$ cat src/rtl/model_ps2_ascii_pkg.sv
// Shared scancode constants and decoder state encoding for the PS/2
// keyboard front end.
package model_ps2_ascii_pkg;

    localparam logic [7:0] SC_BREAK  = 8'hF0;
    localparam logic [7:0] SC_EXT    = 8'hE0;
    localparam logic [7:0] SC_LSHIFT = 8'h12;
    localparam logic [7:0] SC_RSHIFT = 8'h59;

    localparam logic [3:0] LAST_BIT = 4'd10;

    typedef enum logic [1:0] {
        ST_IDLE      = 2'd0,
        ST_BREAK     = 2'd1,
        ST_EXT       = 2'd2,
        ST_EXT_BREAK = 2'd3
    } dec_state_e;

    // bits[0]=start, bits[8:1]=data, bits[9]=odd parity
    function automatic logic frame_ok(input logic [9:0] bits,
                                      input logic stop);
        return ~bits[0] & (^bits[9:1]) & stop;
    endfunction

endpackage

$ cat src/rtl/model_scancode_rom.sv
// Set-2 scancode to ASCII lookup; hit=0 for codes with no character.
module model_scancode_rom (
    input  logic [7:0] code,
    input  logic       shift,
    output logic [7:0] ascii,
    output logic       hit
);

    logic [7:0] lo;
    logic [7:0] hi;

    always_comb begin
        lo = 8'd0;
        hi = 8'd0;
        case (code)
            8'h1C: lo = "a";  8'h32: lo = "b";
            8'h21: lo = "c";  8'h23: lo = "d";
            8'h24: lo = "e";  8'h2B: lo = "f";
            8'h34: lo = "g";  8'h33: lo = "h";
            8'h43: lo = "i";  8'h3B: lo = "j";
            8'h42: lo = "k";  8'h4B: lo = "l";
            8'h3A: lo = "m";  8'h31: lo = "n";
            8'h44: lo = "o";  8'h4D: lo = "p";
            8'h15: lo = "q";  8'h2D: lo = "r";
            8'h1B: lo = "s";  8'h2C: lo = "t";
            8'h3C: lo = "u";  8'h2A: lo = "v";
            8'h1D: lo = "w";  8'h22: lo = "x";
            8'h35: lo = "y";  8'h1A: lo = "z";
            8'h16: lo = "1";  8'h1E: lo = "2";
            8'h26: lo = "3";  8'h25: lo = "4";
            8'h2E: lo = "5";  8'h36: lo = "6";
            8'h3D: lo = "7";  8'h3E: lo = "8";
            8'h45: begin lo = "0"; hi = ")"; end
            8'h46: begin lo = "9"; hi = "("; end
            8'h29: begin lo = 8'd32; hi = 8'd32; end
            8'h5A: begin lo = 8'd10; hi = 8'd10; end
            8'h55: lo = "=";
            8'h5D: lo = 8'd92;
            8'h49: lo = ".";
            default: lo = 8'd0;
        endcase
        if (lo >= "a" && lo <= "z") begin
            hi = lo - 8'd32;
        end
        ascii = shift ? hi : lo;
        hit   = (ascii != 8'd0);
    end

endmodule

$ cat src/rtl/model_ps2_ascii.sv
// PS/2 receiver and set-2 decoder producing one ASCII byte per key press
// for the lexer byte stream; idle output is 8'd0.
module model_ps2_ascii
    import model_ps2_ascii_pkg::*;
#(
    parameter int TIMEOUT_CYCLES = 25000,
    parameter int TIMEOUT_W      = 16
) (
    input  logic       clk_25mhz,
    input  logic       reset,
    input  logic       ps2_clk,
    input  logic       ps2_data,
    output logic [7:0] data_out,
    output logic       data_valid,
    output logic       frame_err
);

    localparam logic [TIMEOUT_W-1:0] WD_LIMIT = TIMEOUT_W'(TIMEOUT_CYCLES);
    localparam logic [TIMEOUT_W-1:0] WD_ONE   = TIMEOUT_W'(1);

    logic [1:0]           clk_sync_q, dat_sync_q;
    logic                 clk_prev_q;
    logic [3:0]           cnt_q, cnt_d;
    logic [9:0]           shift_q, shift_d;
    logic [TIMEOUT_W-1:0] wd_q, wd_d;
    logic [7:0]           code_q, code_d;
    logic                 code_vld_q, code_vld_d;
    logic                 err_q, err_d;
    dec_state_e           state_q;
    logic                 shift_l_q, shift_r_q;
    logic [7:0]           data_out_q;
    logic                 data_valid_q;
    logic                 fall, stop_ok;
    logic [7:0]           rom_ascii;
    logic                 rom_hit;
    logic                 brk, ext;

    assign fall    = clk_prev_q & ~clk_sync_q[1];
    assign stop_ok = frame_ok(shift_q, dat_sync_q[1]);

    always_comb begin
        cnt_d      = cnt_q;
        shift_d    = shift_q;
        wd_d       = wd_q;
        code_d     = code_q;
        code_vld_d = 1'b0;
        err_d      = 1'b0;
        if (fall) begin
            wd_d = '0;
            if (cnt_q == LAST_BIT) begin
                cnt_d      = 4'd0;
                code_d     = shift_q[8:1];
                code_vld_d = stop_ok;
                err_d      = ~stop_ok;
            end else begin
                cnt_d   = cnt_q + 4'd1;
                shift_d = {dat_sync_q[1], shift_q[9:1]};
            end
        end else if (cnt_q == 4'd0) begin
            wd_d = '0;
        end else if (wd_q + WD_ONE == WD_LIMIT) begin
            // stalled partial frame: drop it and flag
            wd_d  = '0;
            cnt_d = 4'd0;
            err_d = 1'b1;
        end else begin
            wd_d = wd_q + WD_ONE;
        end
    end

    always_ff @(posedge clk_25mhz or posedge reset) begin
        if (reset) begin
            clk_sync_q <= 2'b11;
            dat_sync_q <= 2'b11;
            clk_prev_q <= 1'b1;
            cnt_q      <= 4'd0;
            shift_q    <= '0;
            wd_q       <= '0;
            code_q     <= 8'd0;
            code_vld_q <= 1'b0;
            err_q      <= 1'b0;
        end else begin
            clk_sync_q <= {clk_sync_q[0], ps2_clk};
            dat_sync_q <= {dat_sync_q[0], ps2_data};
            clk_prev_q <= clk_sync_q[1];
            cnt_q      <= cnt_d;
            shift_q    <= shift_d;
            wd_q       <= wd_d;
            code_q     <= code_d;
            code_vld_q <= code_vld_d;
            err_q      <= err_d;
        end
    end

    model_scancode_rom u_rom (
        .code  (code_q),
        .shift (shift_l_q | shift_r_q),
        .ascii (rom_ascii),
        .hit   (rom_hit)
    );

    assign brk = (state_q == ST_BREAK) || (state_q == ST_EXT_BREAK);
    assign ext = (state_q == ST_EXT);

    always_ff @(posedge clk_25mhz or posedge reset) begin
        if (reset) begin
            state_q      <= ST_IDLE;
            shift_l_q    <= 1'b0;
            shift_r_q    <= 1'b0;
            data_out_q   <= 8'd0;
            data_valid_q <= 1'b0;
        end else begin
            data_out_q   <= 8'd0;
            data_valid_q <= 1'b0;
            if (code_vld_q) begin
                priority case (1'b1)
                    code_q == SC_BREAK:
                        state_q <= (state_q == ST_IDLE) ? ST_BREAK : ST_EXT_BREAK;
                    code_q == SC_EXT:
                        state_q <= brk ? ST_EXT_BREAK : ST_EXT;
                    brk: begin
                        if (code_q == SC_LSHIFT) shift_l_q <= 1'b0;
                        if (code_q == SC_RSHIFT) shift_r_q <= 1'b0;
                        state_q <= ST_IDLE;
                    end
                    ext:                 state_q   <= ST_IDLE;
                    code_q == SC_LSHIFT: shift_l_q <= 1'b1;
                    code_q == SC_RSHIFT: shift_r_q <= 1'b1;
                    default: begin
                        data_out_q   <= rom_hit ? rom_ascii : 8'd0;
                        data_valid_q <= rom_hit;
                    end
                endcase
            end
        end
    end

    assign data_out   = data_out_q;
    assign data_valid = data_valid_q;
    assign frame_err  = err_q;

endmodule

$ cat config.mk
export PLATFORM = asap7
export DESIGN_NAME = model_ps2_ascii
export DESIGN_NICKNAME = d
export VERILOG_FILES = /design/src/rtl/model_ps2_ascii_pkg.sv /design/src/rtl/model_scancode_rom.sv /design/src/rtl/model_ps2_ascii.sv
export SDC_FILE = /design/constraint.sdc
export NUM_CORES = 1
export LEC_CHECK = 0
export ABC_AREA = 1
export BUFFER_PORTS_ARGS = -buffer_cell BUFx3_ASAP7_75t_R
export CORE_MARGIN = 1
export CORE_UTILIZATION = 33
export CORNER = BC
export CTS_CLUSTER_SIZE = 14
export DETAILED_ROUTE_END_ITERATION = 10
export HOLD_SLACK_MARGIN = 10.0
export PLACE_DENSITY = 0.5
export SYNTH_ARGS = -nofsm -noshare
export SYNTH_HDL_FRONTEND = slang
export SYNTH_SLANG_ARGS = --single-unit
export TNS_END_PERCENT = 1
$ cat constraint.sdc
# times in ps, capacitances in fF
create_clock -name clk_25mhz -period 310 [get_ports clk_25mhz]
set_clock_uncertainty 10 [all_clocks]
set_input_delay 93 -clock clk_25mhz [delete_from_list [all_inputs] [get_ports clk_25mhz]]
set_output_delay 93 -clock clk_25mhz [all_outputs]
set_load 1 [all_outputs]
; After elaboration in Yosys (flattened, before gate mapping)
; Index checks and enable logic that the tools add are counted.
[word_totals]
reg_bits = 58
elab_cells = 143
inputBits = 4
[op_classes]
reduce_logical = 14
bitwise = 10
mux = 47
order_cmp = 2
add_sub_neg = 3
n_eq_ne = 53
[op_table]
columns = op, count
row1 = $pmux W7 S41, 1
row2 = $eq A8 B6 Y1 const B, 23
row3 = $eq A8 B7 Y1 const B, 12
row4 = $mux W8, 10
row5 = $eq A8 B5 Y1 const B, 8
row6 = $mux W16, 3
row7 = $pmux W6 S4, 1
row8 = $mux W1, 23
row9 = $add A16 B1 Y16 const B, 1
row10 = $eq A16 B15 Y1 const B, 1
row11 = $eq A8 B8 Y1 const B, 2
row12 = $mux W4, 4
row13 = $mux W2, 5
row14 = $reduce_xor A9 Y1, 1
row15 = $reduce_and A2 Y1, 4
row16 = $reduce_bool A8 Y1, 1
row17 = $sub A7 B6 Y8 const B, 1
row18 = $ge A7 B7 Y1 const B, 1
row19 = $le A7 B7 Y1 const B, 1
row20 = $ne A2 B2 Y1 const B, 3
row21 = $not A1 Y1, 6
row22 = $reduce_and A6 Y1, 1
row23 = $reduce_and A5 Y1, 1
row24 = $add A4 B1 Y4 const B, 1
row25 = other kinds (11), 14

; Depth between registers and ports, before layout
; Gate-level depths: netlist of run 1.
[logic_depth]
depth_word = 15
ltp_mapped = 13

; Cells and area by module
; Synthesis of run 1 repeated with hierarchy kept, for this count alone.
[unflattened]
cells_unflattened = 494
area_unflattened_um2 = 65.318
[by_module_without_submodules]
columns = mod, area_each_um2, instances, cells_per_inst
row1 = model_ps2_ascii, 44.221, 1, 292
row2 = model_scancode_rom, 21.097, 1, 202

; Worst setup path before layout of run 1
; No wires, ideal clock.
[synth_path]
path_kind = reg2reg
start = register code_q[4]
end = register data_valid_q (netlist: data_valid)
path_buffers = 0
required_time_ps = 284.8
slack_ps = 49.2
t_arrival_ps = 235.6
stages_incl_launch_ff = 12
path_cell_list = DFFASRHQNx1 INVx3 NAND2x1 NOR2x2 NAND2x1 NAND2x1 NOR2x1 NAND3x1 OR2x2 AOI211x1 NOR2x2 OAI21x1
[synth_between]
elab_chain_len = 14
elab_cells_between_ends = 61
classes_between = add/sub: 1 / order compare: 2 / eq/ne: 45 / mux: 11 / reduce/logical: 2
[synth_lines]
columns = item, line_no
row1 = "start, declared", model_ps2_ascii.sv:26  ; logic [7:0] code_q, code_d;
row2 = "start signal, assigned", model_ps2_ascii.sv:89  ; code_q <= code_d;
row3 = "$eq A8 B7 Y1, or another cell as far along", model_scancode_rom.sv:15  ; case (code)
row4 = $pmux W7 S41, model_scancode_rom.sv:15
row5 = $ge A7 B7 Y1 / $le A7 B7 Y1 (equally long branches), model_scancode_rom.sv:42  ; if (lo >= "a" && lo <= "z") begin
row6 = $logic_and A1 B1 Y1, model_scancode_rom.sv:42
row7 = $mux W8, model_scancode_rom.sv:42
row8 = $mux W8, model_scancode_rom.sv:45  ; ascii = shift ? hi : lo;
row9 = $reduce_bool A8 Y1, model_scancode_rom.sv:46  ; hit = (ascii != 8'd0);
row10 = $mux W1 (5 in series), model_ps2_ascii.sv:116  ; priority case (1'b1)
row11 = $mux W1 (*), model_ps2_ascii.sv:116
row12 = $mux W1 (*), model_ps2_ascii.sv:115  ; if (code_vld_q) begin
row13 = "end signal, assigned", model_ps2_ascii.sv:131  ; data_valid_q <= rom_hit;
row14 = "end, declared", model_ps2_ascii.sv:32  ; logic data_valid_q;
; Mark *: on every way between the ends. The rest lies on a longest branch, timed or not.
; A chain may end at the register's enable or synchronous reset.

; Worst setup path after layout of run 1
[layout_path]
start = register wd_q[0]
end = register wd_q[15]
[layout_between]
elab_chain_len = 5
[layout_lines]
columns = item, line_no
row1 = "start, declared", model_ps2_ascii.sv:25  ; logic [TIMEOUT_W-1:0] wd_q, wd_d;
row2 = "start signal, assigned", model_ps2_ascii.sv:88  ; wd_q <= wd_d;
row3 = $add A16 B1 Y16 (*), "model_ps2_ascii.sv:61, model_ps2_ascii.sv:67"
row4 = $eq A16 B15 Y1, model_ps2_ascii.sv:61  ; end else if (wd_q + WD_ONE == WD_LIMIT) begin
row5 = $mux W16 (*), model_ps2_ascii.sv:61
row6 = $mux W16 (*), model_ps2_ascii.sv:59  ; end else if (cnt_q == 4'd0) begin
row7 = $mux W16 (*), model_ps2_ascii.sv:48  ; if (fall) begin
row8 = via wd_d[15], model_ps2_ascii.sv:25
; Mark *: on every way through the listed nets, which the timed path passes. The rest lies on a longest branch.

==> impl_metrics.py, run 1 <==
metrics = {
    "yosys": {
        "synth.avg_cell_area_um2": 0.129,
        "yosysTopAreaCell": "DFFASRHQNx1",
        "synth_area_um2": 59.9,
        "ys.warnings.count": 1,
        "synth_top_area_share_pct": 36.1,
        "synth.area.top_cells": "DFFASRHQNx1 (36%), NOR2x1 (12%), NAND2x1 (9.8%)",
        "synthDistinctLibCells": 36,
        "synth-seq-area-share_pct": 36.1,
        "synthCells": 463,
        "postSynth.asyncResetShare_pct": 100,
        "yosys_most_used_dff": "DFFASRHQNx1",
        "ys_ff_latch": 57,
    },
    "finish": {
        "diodes": 0,
        "utilization_pct": 38.0,
        "drive_gt1_share_pct": 21.0,
        "fill_cells": 883,
        "fin_nets": 542,
        "fin_area_um2": 67.7,
        "most-common-layout-cells": "NOR2x1 (83), NAND2x1 (67), INVx1 (63)",
        "final_common_cell": "NOR2x1",
        "fin_cells": 641,
        "syn_to_final_growth_pct": 12.9,
    },
    "critical_path": {
        "crit_chain": "NOR2x2 -> NAND2x2 -> NOR2x2 -> AND2x2 -> XOR2x2 -> OAI21x1 -> NOR2x1 -> NAND3x2 -> NAND3x2 -> NOR2x1",
        "slowest_delay_ps": 54,
        "arrival_ps": 316,
        "cp_slowest_cell": "DFFASRHQNx1",
        "startpoint": "wd_q[0]$_DFF_PP0_",
        "cp.required_ps": 339,
        "startpoint_type": "flop",
        "crit_path_end_kind": "flop",
        "r2r_start": "wd_q[0]$_DFF_PP0_",
        "path_max_fanout": 13,
        "critPathKind": "flop to flop",
    },
    "power": {
        "powerDensity_nw_per_um2": 11900,
        "peakVddDrop_uv": 3070,
        "design_power_total_mw": 0.804,
        "p_leak_nw": 34.6,
    },
    "timing": {
        "drv_slew": 0,
        "timing.final.ws_setup_ps": 22.8,
        "hold_viol_final": 0,
        "fmax_mhz": 3480,
        "rsz0062_at_grt": "no",
        "max_slew_margin_pct": 58.6,
        "setup_viol": 0,
        "tightest_slew_ps": 133,
        "fin_hold_ws_ps": 19.7,
        "period_needed_ps": 287,
        "tns_ps": 0,
        "fin_crit_sh_pct": 92.6,
    },
    "drt": {
        "wirelength_um": 993,
        "drc": 0,
        "m2_length_um": 431,
        "routed-wl-m3_um": 499,
        "num_vias": 3793,
        "ant_nets": 0,
        "drtIter0Drc": 63,
        "post_drt_via_cell_ratio": 5.92,
        "post_drt_wl_per_cell_um": 1.55,
        "routed-wl-m4_um": 41,
        "dr.pass1.iters": 3,
    },
    "placed_design": {
        "place_area_um2": 65.8,
        "place_inst": 625,
        "hpwl_um": 791,
        "port_buffers": 12,
        "dp_slack_ps": 25.8,
        "gp_congestion": 0.541,
    },
    "cts": {
        "worstSkewPairLatency_ps": 46,
        "postCtsHoldBufs": 0,
        "cts-root-buf": "BUFx4",
        "cts_htree_levels": 3,
        "cts_resized": 0,
        "clk_path_buf_depth": 2,
        "clk_pin_slew_ps": 17,
        "cts_sinks": 57,
        "cts_made_buffers": 9,
        "cts_setup_buffers": 0,
        "cts_tree": "built",
    },
    "floorplan": {
        "die_h_um": 15.5,
        "die_area_um2": 239,
        "die_width_um": 15.5,
        "num_rows": 49,
        "io_pins": 14,
        "coreArea_um2": 178,
        "initial_core_util_pct": 33.7,
    },
    "global_route": {
        "grt_pass1_vias": 3612,
        "grt_max_degree": 28,
        "grt_pass1_wl_um": 1680,
        "grt-ovfl-total": 0,
        "grtUsageTotal_pct": 5.34,
    },
    "worst_hold_path": {
        "hold_class": "flop to flop",
        "hold_start": "dat_sync_q[0]$_DFF_PP1_",
    },
    "status": {
        "status": "finished clean",
    },
    "run": {
        "maxCapViolCount": 0,
    },
}
## cell usage after synthesis, types with 3 or more instances
| cell type | count |
|---|---|
| NOR2x1 | 83 |
| NAND2x1 | 67 |
| INVx1 | 63 |
| DFFASRHQNx1 | 57 |
| AO21x1 | 28 |
| NOR2x2 | 19 |
| OAI21x1 | 19 |
| AND2x2 | 18 |
| XOR2x2 | 17 |
| AND3x1 | 12 |
| AOI21x1 | 10 |
| NAND3x1 | 8 |
| AND4x1 | 6 |
| BUFx2 | 5 |
| INVx2 | 5 |
| INVx3 | 5 |
| OR4x1 | 5 |
| AND5x1 | 4 |
| NAND2x2 | 4 |
| NOR3x1 | 4 |
| AND4x2 | 3 |
| OA21x2 | 3 |
| XNOR2x2 | 3 |
## cell families after synthesis
group | Yosys count | share of synthesized area, %
buffers and inverters | 80 | 6.98
other | 2 | 0.146
AO/OA/AOI/OAI | 65 | 11.5
XOR/XNOR | 20 | 5.35
AND/OR/NAND/NOR | 239 | 40.0
flip-flops | 57 | 36.1
## path summary, 6_finish.rpt
path | endpoint | slack, ps | cells after the start
setup / recovery | wd_q[15]$_DFF_PP0_ | 23 | 10
setup reg to reg | wd_q[15]$_DFF_PP0_ | 23 | 10
hold reg to reg | dat_sync_q[1]$_DFF_PP1_ | 20 | 1
min in group asynchronous | cnt_q[1]$_DFFE_PP0P_ | 64 | 2
max in group asynchronous | data_out[5]$_DFF_PP0_ | 158 | 3
hold / removal | dat_sync_q[1]$_DFF_PP1_ | 20 | 1
## state kept, by name, indices dropped and copies added (netlist names)
name and count:
clk_prev_q 1, clk_sync_q 2, cnt_q 4, code_q 8, code_vld_q 1, dat_sync_q 2
data_out 7, data_valid 1, frame_err 1, shift_l_q 1, shift_q 10, shift_r_q 1
state_q 2, wd_q 16
## cell type report
class / instances / area [um^2] / area share [%]
multi-input cells: 324 / 34.0 / 50.3
flip-flops and latches: 57 / 21.6 / 31.9
inverters: 73 / 3.41 / 5.04
well taps: 98 / 2.86 / 4.22
tie cells: 58 / 2.54 / 3.75
clock buffers: 13 / 1.57 / 2.33
repair buffers: 15 / 1.37 / 2.03
clock inverters: 3 / 0.262 / 0.388
## where the power goes
part | switching (mW) | total, mW | internal (mW)
Clock | 0.111 | 0.240 | 0.130
Combinational | 0.153 | 0.280 | 0.127
Sequential | 0.0495 | 0.283 | 0.234
## critical path: cells and delay by family, from the launching register on
| family | cells | cell delay, ps |
|---|---|---|
| AND/OR/NAND/NOR | 8 | 171 |
| flip-flops | 1 | 54 |
| AO/OA/AOI/OAI | 1 | 10 |
| XOR/XNOR | 1 | 29 |
## metal layers
layer	vias up	GRT usage [%]	share of wire, %
M7	-	0	0
M6	0	0	0
M5	0	1.69	2.0
M4	19	1.43	4.1
M3	91	10.6	50
M2	2142	12.4	43
M1	1541	-	-
Power figures use the tool's default switching activity.
==> inputs of run 2 (changes only) <==
--- a/config.mk
+++ b/config.mk
@@ -16,5 +16,7 @@
 export PLACE_DENSITY = 0.5
 export SYNTH_ARGS = -nofsm -noshare
 export SYNTH_HDL_FRONTEND = slang
+export SYNTH_HIERARCHICAL = 1
+export SYNTH_MINIMUM_KEEP_SIZE = 0
 export SYNTH_SLANG_ARGS = --single-unit
 export TNS_END_PERCENT = 1
==> run 2 against run 1 <==
  * The flow now finishes with violations (negative setup slack)
  * Register-to-register slack worse by 25 ps
  * Clock power about the same
  * Combinational power up 90%
  * Critical path depth up 4
  * Critical path type unchanged
==> impl_metrics.py, run 2 <==
metrics = {
    "critical_path": {
        "crit_path_end_kind": "flop",
        "critPathKind": "flop to flop",
        "critPathTopFamily": "simple AND/OR/NAND/NOR gates",
        "cp_num_buf_inv": 2,
        "slowest_delay_ps": 46,
        "path_max_fanout": 8,
        "cp.required_ps": 333,
        "crit_chain": "INVx2 -> NOR2x2 -> NAND2x2 -> BUFx3 -> AOI21x1 -> NOR3x1 -> NAND2x1 -> NOR3x1 -> AOI21x1 -> NOR2x1 -> OAI21x1 -> AND4x1 -> AND3x4 -> AND2x2",
        "startpoint_type": "flop",
        "cp_slowest_cell": "DFFASRHQNx1",
        "arrival_ps": 335,
    },
    "yosys": {
        "yosys_most_used_dff": "DFFASRHQNx1",
        "synth.avg_cell_area_um2": 0.132,
        "synth_area_um2": 65.3,
        "synthDistinctLibCells": 38,
        "synth.area.top_cells": "DFFASRHQNx1 (34%), NOR2x1 (9.6%), NOR2x2 (7.8%)",
        "ys_ff_latch": 58,
        "synth-seq-area-share_pct": 33.7,
        "yosysMostFrequentCell": "NOR2x1",
        "yosysTopAreaCell": "DFFASRHQNx1",
        "ys.warnings.count": 33,
        "synth_top_area_share_pct": 33.7,
        "postSynth.asyncResetShare_pct": 100,
        "synthCells": 494,
        "synth_top_cells_by_count": "NOR2x1 (72), INVx1 (66), DFFASRHQNx1 (58), NAND2x1 (58), NOR2x2 (35)",
    },
    "placed_design": {
        "dp_slack_ps": -15.4,
        "gp_congestion": 0.557,
        "port_buffers": 13,
        "place_area_um2": 75.9,
        "hpwl_um": 889,
        "place_inst": 713,
    },
    "cts": {
        "cts-root-buf": "BUFx4",
        "cts_htree_levels": 3,
        "worstSkewPairLatency_ps": 47,
        "clk_path_buf_depth": 2,
        "cts_sinks": 58,
        "clk_pin_slew_ps": 14,
        "postCtsHoldBufs": 0,
        "cts_made_buffers": 9,
        "cts_tree": "built",
    },
    "floorplan": {
        "die_h_um": 16.1,
        "num_rows": 51,
        "die_area_um2": 258,
        "die_width_um": 16.1,
        "coreArea_um2": 193,
        "io_pins": 14,
        "initial_core_util_pct": 33.8,
    },
    "finish": {
        "drive_gt1_share_pct": 34.4,
        "final_common_cell": "BUFx3",
        "largest_reg_flops": 16,
        "fin_area_um2": 78.7,
        "most-common-layout-cells": "BUFx3 (74), NOR2x1 (72), INVx1 (60)",
        "syn_to_final_growth_pct": 20.4,
        "utilization_pct": 40.7,
        "max_flop_register": "wd_q",
        "top_regs": "wd_q x16, shift_q x10",
        "fin_cells": 736,
        "diodes": 0,
        "fin_nets": 634,
    },
    "drt": {
        "ant_nets": 0,
        "drc": 0,
        "wirelength_um": 1070,
        "drtIter0Drc": 76,
        "num_vias": 4100,
        "m2_length_um": 476,
        "routed-wl-m3_um": 538,
        "dr.pass1.iters": 3,
        "post_drt_wl_per_cell_um": 1.45,
        "routed-wl-m4_um": 39,
        "post_drt_via_cell_ratio": 5.57,
    },
    "global_route": {
        "grt_max_degree": 33,
        "grt_pass1_vias": 3976,
        "grtUsageTotal_pct": 5.44,
        "grt_pass1_wl_um": 1850,
        "grt-ovfl-total": 0,
    },
    "power": {
        "design_power_total_mw": 1.09,
        "peakVddDrop_uv": 2860,
        "p_leak_nw": 46.6,
        "powerDensity_nw_per_um2": 13900,
    },
    "run": {
        "maxCapViolCount": 0,
    },
    "timing": {
        "tightest_slew_ps": 103,
        "period_needed_ps": 312,
        "fin_crit_sh_pct": 101,
        "timing.final.ws_setup_ps": -2.07,
        "tns_ps": -14.9,
        "hold_viol_final": 0,
        "fmax_mhz": 3200,
        "max_slew_margin_pct": 67.7,
        "setup_viol": 8,
        "fin_hold_ws_ps": 21.5,
        "drv_slew": 0,
        "rsz0062_at_grt": "yes",
    },
    "status": {
        "status": "finished with violations",
        "violations": "negative setup slack",
    },
    "worst_hold_path": {
        "hold_class": "flop to flop",
    },
}
-- run 2: changes by cell type in the layout (fill, tap and decap cells not counted), moves of 5 or more --
| cell | delta |
|---|---|
| NAND2x1 | -9 |
| OAI21x1 | +6 |
| BUFx6f | +5 |
| NAND2x2 | +15 |
| NOR2x2 | +16 |
| XOR2x2 | -5 |
| NOR2x1 | -11 |
| BUFx3 | +60 |
-- run 2: repair_timing --
| action | in CTS | in global routing |
|---|---|---|
| cloned | 0 | 0 |
| pin swaps | 10 | 8 |
| setup buffers | 4 | 4 |
| setup endpoints to repair | 8 | 8 |
| resized for setup | 7 | 0 |
-- run 2: final cells by class --
class,count,area [um^2]
Fill cell,1021,115
Multi-Input combinational cell,348,38.4
Sequential cell,58,22.0
Timing Repair Buffer,80,7.35
Inverter,74,3.56
Tap cell,102,2.97
Tie cell,59,2.58
Clock buffer,14,1.75
Clock inverter,1,0.0729
-- run 2: worst paths after layout --
kind	slack, ps	cells after the start	end	startpoint
setup / recovery	-2	14	data_out[3]$_DFF_PP0_	code_q[6]$_DFFE_PP0P_
hold / removal	22	1	clk_sync_q[1]$_DFF_PP1_	clk_sync_q[0]$_DFF_PP1_
setup reg to reg	-2	14	data_out[3]$_DFF_PP0_	code_q[6]$_DFFE_PP0P_
hold reg to reg	22	1	clk_sync_q[1]$_DFF_PP1_	clk_sync_q[0]$_DFF_PP1_
max in group asynchronous	181	3	wd_q[9]$_DFF_PP0_	reset
min in group asynchronous	49	2	frame_err$_DFF_PP0_	reset
-- run 2: power breakdown --
part           internal, mW  switching, mW  total (mW)
clock                 0.139          0.101       0.240
sequential            0.264         0.0545       0.319
combinational         0.236          0.296       0.532
total                 0.640          0.451        1.09
-- run 2: worst reg2reg max path: cells and delay by family (launching register included) --
kind | cells | stage delay [ps]
AOI/OAI and AO/OA | 3 | 34
DFF | 1 | 46
buffers and inverters | 2 | 37
and+or+nand+nor | 9 | 173
-- run 2: per-layer routing --
metal	global-route usage, %	part of all wire, %	vias to the layer above
M7	0	0	-
M5	1.30	1.4	0
M4	1.61	3.6	14
M6	0	0	0
M2	12.7	45	2251
M1	-	-	1760
M3	10.9	50	75
-- run 2: logic make-up after synthesis --
kind of cell    count (synthesis)  share of synthesized area, %
buf+inv                        86                          7.61
flops                          58                          33.7
other cells                     2                         0.134
compound gates                 78                          13.0
simple gates                  252                          41.1
xor+xnor                       18                          4.44
==> inputs of run 3 (changes only) <==
--- a/config.mk
+++ b/config.mk
@@ -14,6 +14,8 @@
 export DETAILED_ROUTE_END_ITERATION = 10
 export HOLD_SLACK_MARGIN = 10.0
 export PLACE_DENSITY = 0.5
+export RECOVER_POWER = 100
+export SKIP_LAST_GASP = 1
 export SYNTH_ARGS = -nofsm -noshare
 export SYNTH_HDL_FRONTEND = slang
 export SYNTH_HIERARCHICAL = 1
==> run 3 against run 2 <==
  * The flow still finishes with violations (negative setup slack)
  * Clock-buffer cell count stayed put
  * Core utilization shrank 0.22 points
  * Hold slack hardly changed
  * Flip-flop and latch count stayed put
  * Setup slack gained 0.81 ps
  * Sequential share of layout area rose by 0.15 points
  * Critical path type unchanged
  * Critical endpoint unchanged
  * Largest cell class unchanged
  * Largest power group unchanged
==> impl_metrics.py, run 3 (same netlist as run 2, synthesis figures left out) <==
metrics = {
    "timing": {
        "period_needed_ps": 311,
        "drv_slew": 0,
        "fmax_mhz": 3210,
        "rsz0062_at_grt": "yes",
        "tightest_slew_ps": 183,
        "fin_crit_sh_pct": 100,
        "tns_ps": -8.43,
        "timing.final.ws_setup_ps": -1.26,
        "max_slew_margin_pct": 42.8,
        "setup_viol": 8,
        "hold_viol_final": 0,
        "fin_hold_ws_ps": 21.5,
    },
    "floorplan": {
        "die_h_um": 16.1,
        "die_width_um": 16.1,
        "coreArea_um2": 193,
        "io_pins": 14,
        "die_area_um2": 258,
        "initial_core_util_pct": 33.8,
        "num_rows": 51,
    },
    "finish": {
        "syn_to_final_growth_pct": 19.8,
        "largest_reg_flops": 16,
        "fin_nets": 634,
        "final_common_cell": "NOR2x1",
        "most-common-layout-cells": "NOR2x1 (73), INVx1 (61), NAND2x1 (59), BUFx3 (59)",
        "top_regs": "wd_q x16, shift_q x10",
        "drive_gt1_share_pct": 33.9,
        "diodes": 0,
        "max_flop_register": "wd_q",
        "utilization_pct": 40.5,
    },
    "power": {
        "peakVddDrop_uv": 2860,
        "combPwrFrac_pct": 48.7,
        "clock_power_share_pct": 22.0,
        "p_leak_nw": 45.9,
        "intPower_mw": 0.638,
        "p_sw_share_pct": 41.4,
        "design_power_total_mw": 1.09,
        "p_switching_mw": 0.450,
        "seqPwrFrac_pct": 29.3,
        "powerDensity_nw_per_um2": 13900,
    },
    "critical_path": {
        "cp_slowest_cell": "DFFASRHQNx1",
        "cp.required_ps": 333,
        "crit_path_end_kind": "flop",
        "crit_chain": "INVx2 -> NOR2x2 -> NAND2x2 -> BUFx3 -> AOI21x1 -> NOR3x1 -> NAND2x1 -> NOR3x1 -> AOI21x1 -> NOR2x1 -> OAI21x1 -> AND4x1 -> AND3x4 -> AND2x2",
        "cp.depth": 14,
        "arrival_ps": 334,
        "critPathTopFamily": "simple AND/OR/NAND/NOR gates",
        "path_max_fanout": 8,
        "cp_num_buf_inv": 2,
        "critPathKind": "flop to flop",
        "slowest_delay_ps": 46,
        "startpoint_type": "flop",
        "reg2reg_depth": 14,
    },
    "global_route": {
        "grt-ovfl-total": 0,
        "grt_max_degree": 33,
        "grt_pass1_vias": 3976,
        "grt_pass1_wl_um": 1850,
        "grtUsageTotal_pct": 5.44,
    },
    "placed_design": {
        "hpwl_um": 889,
        "port_buffers": 13,
        "gp_congestion": 0.557,
    },
    "cts": {
        "clk_path_buf_depth": 2,
        "cts-root-buf": "BUFx4",
        "cts_made_buffers": 9,
        "cts_htree_levels": 3,
        "postCtsHoldBufs": 0,
        "cts_tree": "built",
        "cts_sinks": 58,
        "worstSkewPairLatency_ps": 47,
        "clk_pin_slew_ps": 14,
    },
    "drt": {
        "wirelength_um": 1070,
        "ant_nets": 0,
        "post_drt_via_cell_ratio": 5.58,
        "m2_length_um": 479,
        "dr.pass1.iters": 2,
        "routed-wl-m3_um": 538,
        "drc": 0,
        "routed-wl-m4_um": 37,
        "num_vias": 4108,
        "drtIter0Drc": 85,
        "post_drt_wl_per_cell_um": 1.45,
    },
    "worst_hold_path": {
        "hold_class": "flop to flop",
        "holdPathStages": 1,
    },
    "run": {
        "maxCapViolCount": 0,
    },
    "status": {
        "violations": "negative setup slack",
        "status": "finished with violations",
    },
}
run 3: worst reg2reg max path, stage by stage, from the launching register on:
cell         delay (ps)
DFFASRHQNx1          46
INVx2                13
NOR2x2               21
NAND2x2              21
BUFx3                23
AOI21x1              12
NOR3x1               18
NAND2x1              20
NOR3x1               16
AOI21x1              15
NOR2x1               13
OAI21x1               7
AND4x1               23
AND3x4               24
AND2x2               16
run 3: routing by layer:
layer  global-route usage, %  vias up  share of wire [%]
M1                         -     1760                  -
M2                      12.7     2252                 45
M3                      10.9       81                 50
M4                      1.61       15                3.5
M5                      1.30        0                1.3
M6                         0        0                  0
M7                         0        -                  0
run 3: area by class of cell:
cell class	instances	area (um^2)
Tie cell	59	2.58
Multi-Input combinational cell	348	38.3
Clock buffer	14	1.75
Clock inverter	1	0.0729
Sequential cell	58	22.0
Tap cell	102	2.97
Inverter	74	3.54
Timing Repair Buffer	80	7.06
Fill cell	1030	115
run 3: repair_timing:
item	CTS	global route
pin swaps	10	8
setup buffers	4	4
gates resized for setup	7	0
endpoints found under the setup margin	8	8
run 3: worst paths after layout:
kind                                          from                      end  slack, ps
min                        clk_sync_q[0]$_DFF_PP1_  clk_sync_q[1]$_DFF_PP1_         22
min in group asynchronous                    reset     cnt_q[2]$_DFFE_PP0P_         75
max                          code_q[6]$_DFFE_PP0P_    data_out[3]$_DFF_PP0_         -1
max in group asynchronous                    reset        wd_q[9]$_DFF_PP0_        112
min reg2reg                clk_sync_q[0]$_DFF_PP1_  clk_sync_q[1]$_DFF_PP1_         22
max reg2reg                  code_q[6]$_DFFE_PP0P_    data_out[3]$_DFF_PP0_         -1
run 3: through the flow:
stage | instance area, um^2 | std cells | setup WS, ps
global placement | 75.9 | 713 | -11.1
CTS | 78.3 | 732 | -2.39
global route | 78.2 | 736 | -11.9
floorplan | 67.8 | 551 | -10.7
detailed placement | 75.9 | 713 | -15.4
finish | 78.2 | 736 | -1.26
run 3: power groups by stage:
stage          Sequential [mW]  Combinational, mW  Clock (mW)
2_1_floorplan            0.322              0.426           0
3_3_place_gp             0.323              0.528           0
3_5_place_dp             0.323              0.529           0
4_1_cts                  0.319              0.533       0.245
5_1_grt                  0.323              0.554       0.256
6_report                 0.319              0.530       0.240
